**src/rtl/reg_exec_pipe.sv**
```systemverilog
// reg_exec_pipe: issue/execute/writeback pipeline with full forwarding and an iterative shift-add multiply
module reg_exec_pipe #(
  parameter int N = 2,
  parameter int M = 4
) (
  input  logic         clk,
  input  logic         rst_n,
  input  logic         in_valid,
  output logic         in_ready,
  input  logic [2:0]   in_op,
  input  logic [N-1:0] in_rs1,
  input  logic [N-1:0] in_rs2,
  input  logic [N-1:0] in_rd,
  input  logic [M-1:0] in_imm,
  output logic [N-1:0] a1,
  output logic [N-1:0] a2,
  input  logic [M-1:0] d1,
  input  logic [M-1:0] d2,
  output logic         we3,
  output logic [N-1:0] a3,
  output logic [M-1:0] d3,
  output logic [15:0]  retire_cnt
);
  localparam int CW = (M > 1) ? $clog2(M) : 1;
  localparam logic [2:0] OP_ADD = 3'd0, OP_SUB = 3'd1, OP_AND = 3'd2, OP_OR = 3'd3,
                         OP_LI = 3'd4, OP_MUL = 3'd5;
  logic          ex_valid_q, ex_valid_d, wb_valid_q, wb_valid_d, wb_we_q, wb_we_d;
  logic [2:0]    ex_op_q, ex_op_d;
  logic [N-1:0]  ex_rd_q, ex_rd_d, wb_rd_q, wb_rd_d;
  logic [M-1:0]  ex_a_q, ex_a_d, ex_b_q, ex_b_d, ex_imm_q, ex_imm_d;
  logic [M-1:0]  mul_acc_q, mul_acc_d, wb_res_q, wb_res_d;
  logic [CW-1:0] mul_cnt_q, mul_cnt_d;
  logic [15:0]   retire_q, retire_d;
  logic          ex_done, ex_we, acc, mul_step, wb_fire;
  logic [M-1:0]  mul_part, ex_res, op_a, op_b;
  assign ex_done  = (ex_op_q != OP_MUL) || (mul_cnt_q == CW'(M - 1));
  assign ex_we    = ex_op_q[2:1] != 2'b11;
  assign in_ready = !ex_valid_q || ex_done;
  assign acc      = in_valid && in_ready;
  assign mul_step = ex_valid_q && !ex_done;
  assign wb_fire  = ex_valid_q && ex_done;
  assign a1 = in_rs1;
  assign a2 = in_rs2;
  assign we3 = wb_valid_q && wb_we_q;
  assign a3 = wb_rd_q;
  assign d3 = wb_res_q;
  assign retire_cnt = retire_q;
  // partial product for the current multiplier bit; on the last step it completes the product
  assign mul_part = ex_b_q[mul_cnt_q] ? (ex_a_q << mul_cnt_q) : '0;
  assign ex_res = (ex_op_q == OP_ADD) ? ex_a_q + ex_b_q :
                  (ex_op_q == OP_SUB) ? ex_a_q - ex_b_q :
                  (ex_op_q == OP_AND) ? ex_a_q & ex_b_q :
                  (ex_op_q == OP_OR)  ? ex_a_q | ex_b_q :
                  (ex_op_q == OP_LI)  ? ex_imm_q :
                  (ex_op_q == OP_MUL) ? mul_acc_q + mul_part : '0;
  // EX forward outranks WB so the youngest write to a register wins
  assign op_a = (wb_fire && ex_we && ex_rd_q == in_rs1) ? ex_res :
                (wb_valid_q && wb_we_q && wb_rd_q == in_rs1) ? wb_res_q : d1;
  assign op_b = (wb_fire && ex_we && ex_rd_q == in_rs2) ? ex_res :
                (wb_valid_q && wb_we_q && wb_rd_q == in_rs2) ? wb_res_q : d2;
  always_comb begin
    ex_valid_d = acc || mul_step;
    ex_op_d    = acc ? in_op : ex_op_q;
    ex_rd_d    = acc ? in_rd : ex_rd_q;
    ex_a_d     = acc ? op_a : ex_a_q;
    ex_b_d     = acc ? op_b : ex_b_q;
    ex_imm_d   = acc ? in_imm : ex_imm_q;
    mul_cnt_d  = acc ? '0 : mul_step ? mul_cnt_q + CW'(1) : mul_cnt_q;
    mul_acc_d  = acc ? '0 : mul_step ? mul_acc_q + mul_part : mul_acc_q;
    wb_valid_d = wb_fire;
    wb_we_d    = wb_fire ? ex_we : wb_we_q;
    wb_rd_d    = wb_fire ? ex_rd_q : wb_rd_q;
    wb_res_d   = wb_fire ? ex_res : wb_res_q;
    retire_d   = retire_q + 16'(wb_valid_q);
  end
  always_ff @(posedge clk or negedge rst_n) begin
    if (!rst_n) begin
      ex_valid_q <= 1'b0;
      ex_op_q    <= '0;
      ex_rd_q    <= '0;
      ex_a_q     <= '0;
      ex_b_q     <= '0;
      ex_imm_q   <= '0;
      mul_cnt_q  <= '0;
      mul_acc_q  <= '0;
      wb_valid_q <= 1'b0;
      wb_we_q    <= 1'b0;
      wb_rd_q    <= '0;
      wb_res_q   <= '0;
      retire_q   <= '0;
    end else begin
      ex_valid_q <= ex_valid_d;
      ex_op_q    <= ex_op_d;
      ex_rd_q    <= ex_rd_d;
      ex_a_q     <= ex_a_d;
      ex_b_q     <= ex_b_d;
      ex_imm_q   <= ex_imm_d;
      mul_cnt_q  <= mul_cnt_d;
      mul_acc_q  <= mul_acc_d;
      wb_valid_q <= wb_valid_d;
      wb_we_q    <= wb_we_d;
      wb_rd_q    <= wb_rd_d;
      wb_res_q   <= wb_res_d;
      retire_q   <= retire_d;
    end
  end
endmodule

```
**config.mk**
```make
export PLATFORM = ihp-sg13g2
export DESIGN_NAME = reg_exec_pipe
export DESIGN_NICKNAME = d
export VERILOG_FILES = /design/src/rtl/reg_exec_pipe.sv
export SDC_FILE = /design/constraint.sdc
export NUM_CORES = 1
export LEC_CHECK = 0
export BUFFER_PORTS_ARGS = -buffer_cell sg13g2_buf_2
export CAP_MARGIN = 10
export CORE_MARGIN = 20
export CORE_UTILIZATION = 61
export DETAILED_ROUTE_END_ITERATION = 8
export PLACE_DENSITY = 0.86
export SLEW_MARGIN = 20
export SYNTH_ARGS = -nofsm -noshare
export SYNTH_HDL_FRONTEND = slang
export SYNTH_SLANG_ARGS = --single-unit
```
**constraint.sdc**
```tcl
create_clock -name clk -period 3.8 [get_ports clk]
set_clock_uncertainty 0.15 [all_clocks]
set_input_delay 0.38 -clock clk [delete_from_list [all_inputs] [get_ports clk]]
set_output_delay 0.38 -clock clk [all_outputs]
set_load 0.01 [all_outputs]
```
Word level (Yosys, flattened, before mapping)

Index checks and enable logic that the tools add are counted.

Bitwise gates (word level): 2
Shift-type cells: 1
Multiplexer cells: 17
$add $sub $neg: 5
Equality and inequality tests: 12
Order comparisons: 1
Reduce and logical (&&, ||, !) cells: 16

Operator list:

| cell                                                                          | number |
|---|---|
| 4-bit 2-to-1 mux                                                              | 13 |
| 16-bit by 1-bit adder with 16-bit output                                      | 1 |
| 1-bit logical AND                                                             | 9 |
| 4-bit adder                                                                   | 2 |
| 2-bit equality test                                                           | 4 |
| 3-bit by 2-bit equality test with 1-bit output (second input constant)        | 2 |
| 3-bit equality test (second input constant)                                   | 2 |
| 4-bit AND                                                                     | 1 |
| 2-bit 2-to-1 mux                                                              | 2 |
| 4-bit OR                                                                      | 1 |
| 4-bit by 2-bit left shift with 4-bit output                                   | 1 |
| 4-bit subtractor                                                              | 1 |
| 3-bit by 1-bit equality test with 1-bit output (second input constant)        | 1 |
| 3-bit zero test                                                               | 1 |
| 1-bit logical OR                                                              | 3 |
| 2-bit by 3-bit less-than comparator with 1-bit output (second input constant) | 1 |
| 3-bit != test (second input constant)                                         | 1 |
| 2-bit by 1-bit adder with 2-bit output (second input constant)                | 1 |
| 1-bit binary-select mux with 2-bit select                                     | 1 |
| 2-bit equality test (second input constant)                                   | 1 |
| 1-bit zero test                                                               | 2 |
| 2-bit != test (second input constant)                                         | 1 |
| 2-bit nonzero test                                                            | 1 |
| 1-bit 2-to-1 mux                                                              | 1 |

Bits in registers: 48
Word-level logic and storage cells: 67

Longest topological paths before layout

Gate-level depths: netlist (run 1).

Depth after elaboration: 11
Gate-level depth with buffers: 9
Gate-level depth less buffers: 7

Worst setup path before layout (run 1)

No wires, ideal clock.

Path type: flip-flop to flip-flop
Start point: register retire_q[0], in the netlist retire_cnt[0]
End point: register retire_q[15], in the netlist retire_cnt[15]
Path buffers: 0
Data arrival time: 1.176 ns
Slack: 2.351 ns
Required time: 3.527 ns
Cell stages (with the launch flop): 8
Cell sequence: dfrbpq_1 > nand4_1 > nor2_2 > nand3_1 > nor2_2 > and3_2 > nand4_1 > xnor2_1

Longest elaborated chain between the ends: 1

RTL lines:

| what                                     | line | source |
|---|---|---|
| start: declaration                       | 33   | `logic [15:0] retire_q, retire_d;` |
| start signal: assignment                 | 104  | `retire_q <= retire_d;` |
| 16-bit by 1-bit adder with 16-bit output | 74   | `retire_d = retire_q + 16'(wb_valid_q);` |
| named net retire_d[15]                   | 33   |  |

The timed path passes the listed nets, and every way through them passes these cells.
A chain may end at the register's enable or synchronous reset.

Worst setup path after layout (run 1)

Start point: register ex_op_q[2]
End point: output port in_ready

Longest elaborated chain between the ends: 3

RTL lines:

| what                     | line | source |
|---|---|---|
| start: declaration       | 28   | `logic [2:0] ex_op_q, ex_op_d;` |
| start signal: assignment | 93   | `ex_op_q <= ex_op_d;` |
| 3-bit != test            | 36   | `assign ex_done = (ex_op_q != OP_MUL) \|\| (mul_cnt_q == CW'(M - 1));` |
| 1-bit logical OR         | 36   |  |
| 1-bit logical OR         | 38   | `assign in_ready = !ex_valid_q \|\| ex_done;` |
| end: declaration         | 9    | `output logic in_ready,` |

No other way between the ends.

==> metrics.txt, run 1 <==
status finished clean; part of the Yosys area used for sequential elements 0.472; first-pass iteration count of the detailed router 4; Routed wire per std cell 26.5 microns; most area-consuming cells after synthesis dfrbpq_1 47%, mux2_1 8.4%, xnor2_1 5.2%; Post-Syn Area per Cell 17.2 sq um; Max Clock Freq 539 MHz; Remaining Overflow, GRT 0; Worst Tran Pin Value 0.472 ns; vias in the first global route 2288; Lkg Pwr 172 nW; core area 0.00780 sq mm; crit path cell chain nand3b_1 > inv_1 > nand3b_1 > buf_1 > buf_1 > buf_2; Final Critical Period 1.86 ns; slowest stage delay, CP 0.26 ns; critical path class register to primary output; RSZ-0062 raised after global routing no; main combinational cell family by area after synthesis simple AND/OR/NAND/NOR gates; Clk pwr share 0.142; Seq pwr share 0.633; Die X 130 microns; TritonCTS clock tree built; Max Cap Viol 0; R2R cell count 7; IO Pins 52; Worst Path Max Fanout 8; initial core utilization 0.638; max-fanout violation count 0; CTS Buf Count 9; dpl hpwl 7230 microns; Max Root-Sink Buffers 2; root buffer cell buf_4; min setup slack post-route 1.94 ns; Mapped Area 0.00498 sq mm; fin nets 378; IO Port Bufs 51; WHS Endpoint retire_cnt[11]; smallest hold slack 0.143 ns; Power Density 247 mW/mm^2; Worst VDD drop 2.72 mV; Slew Limit Fails 0; CTS clk-pin slew, worst paths 0.04 ns; FP Rows 23; Compound-Gate Fraction of Synth Area 0.111; P_int 0.00103 W; Crit Reg-Reg Endpoint ex_b_q[3]; reg-to-reg setup timing slack 1.97 ns; htree depth 3; Hold Crit Start retire_cnt[11]; Post-CTS Hold Buffers 0; n_diodes 0; Psw 0.000335 W; Synth Warn # 1; CP max stage cell dfrbpq_1; Routed Antenna Nets 0; combinational group share of total power 0.225; # clock sinks 48; Net Count, Synth 314; startpoint types register; largest net degree at the start of global routing 9; ratio of cells with drive above 1 in the final layout 0.185; Hold Path Depth 1; antenna violations before repair 0; placed cell area 0.00540 sq mm; top-count cell post-synth dfrbpq_1; worst min path class register to register; Metal2 WL 4840 microns; vias 2233; max_slew headroom 0.812; WP buf/inv 4; first-pass GRT wire length 14600 microns; # Post-CTS Setup Buffers 0; minimum setup slack after placement 2.03 ns; cell count after synthesis 290; switch share 0.245; vias per cell 6.34; critical path arrival 1.33 ns; area growth from synthesis to layout 11.1%; GPL Wtd Cong 0.541; Metal3 wire len 4130 microns; synth cell count leaders 48 x dfrbpq_1, 28 x o21ai_1, 24 x nand2_1; Initial DRC Count 216; final core occ 0.709; setup violators final 0; Synth Register Bits 48; Die ar. 0.0170 sq mm; die height 130 microns; post-cts gate resize count 0; Most used DFF post-synth dfrbpq_1; worst skew pair latency 0.23 ns; Reg-to-Reg Start ex_op_q[2]; DRC errors left 0; final setup TNS 0 ns; Netlist cell types 30; data required time of the worst path 3.27 ns; fin area 0.00553 sq mm; n_taps 0; Detailed Route WL 9320 microns; overall routing resource usage 0.0765; DR WL Metal4 322 microns; Hold Fails Final Rpt 0; mux contribution to synthesized area 0.0914; xor-xnor portion of the synthesized cell area 0.105; post-synth top area cell dfrbpq_1; simple-gate share of the synthesized area 0.168; crit end category primary output; Largest delay share family, worst path buffers and inverters; Final Cycle Share 0.488; Yosys top cell area share 0.472
-- per-layer routing --
layer   share of wire  GRT usage  vias up
Metal5         0.0031          0        -
Metal4          0.035          0        5
Metal3           0.44      0.115       77
Metal2           0.52      0.202     1002
Metal1              -          -     1149
-- cells by family after synthesis --
logic type | Yosys count
DFF | 48
and+or+nand+nor | 94
muxes | 24
buffers and inverters | 33
xor gates and xnor gates | 36
AOI/OAI and AO/OA | 55
-- final cells by class --
type	instances	area, sq um
Timing Repair Buffer	68	586
Inverter	18	98.0
Fill cell	368	2270
Sequential cell	48	2350
Clock buffer	9	131
Multi-Input combinational cell	209	2370
-- power by group through the flow --
stage / combinational (W) / sequential (W) / clock [W]
2_1_floorplan: 0.000205 / 0.000861 / 0
3_3_place_gp: 0.000296 / 0.000869 / 0
3_5_place_dp: 0.000304 / 0.000872 / 0
4_1_cts: 0.000309 / 0.000864 / 0.000200
5_1_grt: 0.000337 / 0.000873 / 0.000219
6_report: 0.000308 / 0.000865 / 0.000194
-- how the worst max path moves through the flow --
stage	from	to	slack (ns)	cells after the start
floorplan	retire_cnt[0]	retire_cnt[15]	2.35	7
global placement	ex_op_q[2]	ex_a_q[2]	2.13	7
detailed placement	ex_op_q[2]	ex_b_q[3]	2.03	7
CTS	ex_op_q[2]	in_ready	1.97	6
global route	ex_op_q[2]	in_ready	1.83	6
finish	ex_op_q[2]	in_ready	1.94	6
-- placed cells by master, fill, tap and decap left out --
cell and count:
buf_2 51, dfrbpq_1 48, o21ai_1 28, nand2_1 24
mux2_1 23, inv_1 18, xnor2_1 18, xor2_1 18
nor2_1 17, buf_1 17, a21oi_1 12, nand2b_1 9
buf_4 9, nor3_1 8, nand3_1 7, nor2b_1 6
a22oi_1 6, nand4_1 5, and2_1 5, nand3b_1 5
a221oi_1 5, a21o_1 4, nor2_2 2, nor3_2 2
and3_2 1, and3_1 1, mux4_1 1, or2_1 1
and4_1 1
-- stage by stage --
stage	total power (W)	instances
after floorplan	0.00107	290
after global placement	0.00117	343
after detailed placement	0.00118	343
after CTS	0.00137	352
after global routing	0.00143	352
final	0.00137	352
-- flip-flops by register name (all words and copies together), names as in the netlist, 2 cells and up --
signal      cells
ex_imm_q        4
mul_acc_q       4
d3              4
ex_a_q          4
ex_b_q          4
mul_cnt_q       2
ex_rd_q         2
a3              2
retire_cnt     16
ex_op_q         3
(Power assumes the default switching activity.)
==> run 2, diff against run 1 <==
--- a/config.mk
+++ b/config.mk
@@ -8,9 +8,9 @@
 export BUFFER_PORTS_ARGS = -buffer_cell sg13g2_buf_2
 export CAP_MARGIN = 10
 export CORE_MARGIN = 20
-export CORE_UTILIZATION = 61
+export CORE_UTILIZATION = 51
 export DETAILED_ROUTE_END_ITERATION = 8
-export PLACE_DENSITY = 0.86
+export PLACE_DENSITY = 0.77
 export SLEW_MARGIN = 20
 export SYNTH_ARGS = -nofsm -noshare
 export SYNTH_HDL_FRONTEND = slang
==> constraint.sdc (replaced) <==
create_clock -name clk -period 1.7 [get_ports clk]
set_clock_uncertainty 0.15 [all_clocks]
set_input_delay 0.17 -clock clk [delete_from_list [all_inputs] [get_ports clk]]
set_output_delay 0.17 -clock clk [all_outputs]
set_load 0.01 [all_outputs]
==> run 2 against run 1 <==
Clock-buffer cell count is the same. Largest cell class unchanged. Combinational power grew 130%. Final area grew 4.4%. Via count shrank 1.4%. Highest routed layer is now Metal4. Die area grew 13%. Total power grew 120%. Worst setup slack lost 1.8 ns.
==> metrics.txt, run 2 (synthesized netlist as in run 1, its figures left out) <==
status finished clean; Psw 0.000739 W (+120%); switch share 0.241 (-0.00397); n_taps 0 (unchanged); Slew Limit Fails 0 (unchanged); max reg flops 16 (unchanged); largest net degree at the start of global routing 9 (unchanged); Worst VDD drop 10.0 mV (+270%); Seq pwr share 0.631 (-0.002); Initial DRC Count 107 (-50%); TritonCTS clock tree built; Max Cap Viol 0 (unchanged); overall routing resource usage 0.0674 (-0.00914); Detailed Route WL 9180 microns (-1.5%); Final Cycle Share 0.919; antenna violations before repair 0 (unchanged); Worst Path Max Fanout 5 (-3); crit path cell chain nand4_1 > nor2_2 > nand3_1 > nor2_2 > and3_2 > nand4_1 > xnor2_1; worst min path class primary input to register; commonest non-fill, non-tap cell in the layout buf_2; Max Clock Freq 640 MHz; die height 139 microns (+6.5%); worst skew pair latency 0.23 ns (about the same); Largest delay share family, worst path simple AND/OR/NAND/NOR gates; Max Root-Sink Buffers 2 (unchanged); combinational group share of total power 0.230 (+0.005); FP Rows 25 (+8.7%); data required time of the worst path 1.66 ns (-1.61 ns); max_slew headroom 0.854 (+0.0425); vias 2202 (-1.4%); fin nets 397 (+5.0%); htree depth 3 (unchanged); GPL Wtd Cong 0.555 (+2.6%); Hold Fails Final Rpt 0 (unchanged); critical path arrival 1.52 ns (+0.19 ns); Remaining Overflow, GRT 0 (unchanged); DRC errors left 0 (unchanged); core area 0.00930 sq mm (+19%); final core occ 0.621 (-0.0878); Die ar. 0.0193 sq mm (+13%); crit end category register; IO Pins 52 (unchanged); # clock sinks 48 (unchanged); final setup TNS 0 ns (unchanged); IO Port Bufs 51 (unchanged); max-fanout violation count 0 (unchanged); WP buf/inv 0 (-4); area growth from synthesis to layout 16.0%; first-pass GRT wire length 14500 microns (-0.74%); RSZ-0062 raised after global routing no; critical path class register to register; most frequent cells in the layout 54 x buf_2, 47 x dfrbpq_1, 28 x o21ai_1, 24 x nand2_1, 23 x mux2_1; setup violators final 0 (unchanged); Worst Tran Pin Value 0.366 ns (-0.107 ns); dpl hpwl 7300 microns (+1.0%); fillers 466 (+27%); CTS clk-pin slew, worst paths 0.05 ns (about the same); Lkg Pwr 257 nW (+49%); Die X 139 microns (+6.5%); ratio of cells with drive above 1 in the final layout 0.189 (+0.00402); Routed Antenna Nets 0 (unchanged); CTS Buf Count 9 (unchanged); Clk pwr share 0.139 (-0.003); vias per cell 5.94 (-6.4%); n_diodes 0 (unchanged); Final Critical Period 1.56 ns; CP max stage cell dfrbpq_1; Routed wire per std cell 24.7 microns (-6.5%); initial core utilization 0.536 (-0.103); P_int 0.00233 W (+130%); vias in the first global route 2355 (+2.9%); startpoint types register; Power Density 531 mW/mm^2 (+110%); first-pass iteration count of the detailed router 4 (unchanged); slowest stage delay, CP 0.23 ns (-0.03 ns); root buffer cell buf_4
==> run 2: cell count changes in the layout (fill, tap and decap cells not counted) <==
cell	change
buf_1	+5
buf_2	+3
buf_4	+1
dfrbpq_1	-1
dfrbpq_2	+1
dlygate4sd3_1	+10
==> run 2: final timing paths <==
kind / startpoint / to / slack (ns) / cells past startpoint
worst max register to register: retire_cnt[0] / retire_cnt[15] / 0.14 / 7
worst min-delay path: in_valid / mul_acc_q[0] / 0.03 / 3
worst min register to register: retire_cnt[15] / retire_cnt[15] / 0.15 / 1
min in group asynchronous: rst_n / retire_cnt[2] / 0.36 / 2
worst max-delay path: retire_cnt[0] / retire_cnt[15] / 0.14 / 7
max in group asynchronous: rst_n / mul_cnt_q[0] / 0.60 / 4
==> run 2: layer usage <==
layer	track usage	vias up	wire length, microns
Metal1	-	1192	-
Metal2	0.168	964	4780
Metal3	0.108	46	4100
Metal4	0	0	295
Metal5	0	-	0
==> run 2: tightest hold or removal path, delay by kind of cell <==
family,cells,cell delay (ns)
and+or+nand+nor,1,0.08
AOI/OAI and AO/OA,1,0.04
buffers and inverters,1,0.08
==> run 2: area by class of cell <==
class                           instances  area (sq um)  share of cell area
Inverter                               18          98.0              0.0170
Multi-Input combinational cell        209          2370               0.410
Sequential cell                        48          2350               0.407
Clock buffer                            9           131              0.0226
Timing Repair Buffer                   87           827               0.143
==> run 2: stage by stage <==
| step | worst slack (ns) | hold slack [ns] | std cells | power (W) | cell area (sq um) |
|---|---|---|---|---|---|
| 6_report | 0.139 | 0.0257 | 371 | 0.00307 | 5780 |
| 5_1_grt | 0.0101 | 0.0210 | 371 | 0.00321 | 5780 |
| 4_1_cts | 0.0892 | 0.00816 | 371 | 0.00309 | 5770 |
| 3_5_place_dp | 0.146 | 0.132 | 350 | 0.00264 | 5460 |
| 3_3_place_gp | 0.155 | 0.123 | 350 | 0.00262 | 5460 |
| 2_1_floorplan | 0.251 | 0.116 | 290 | 0.00238 | 4980 |
==> run 2: repair_timing <==
action | CTS | global route
setup endpoints to repair | 1 | 5
gates resized for setup | 0 | 1
pin swaps | 1 | 1
hold buffers | 10 | 0
endpoints found under the hold margin | 13 | 0
setup buffers | 2 | 0
==> run 2: power groups by stage <==
stage / logic, W / registers (W) / clock network [W]
6_report: 0.000706 / 0.00194 / 0.000425
3_5_place_dp: 0.000685 / 0.00195 / 0
5_1_grt: 0.000777 / 0.00195 / 0.000483
3_3_place_gp: 0.000674 / 0.00194 / 0
4_1_cts: 0.000708 / 0.00193 / 0.000445
2_1_floorplan: 0.000458 / 0.00192 / 0
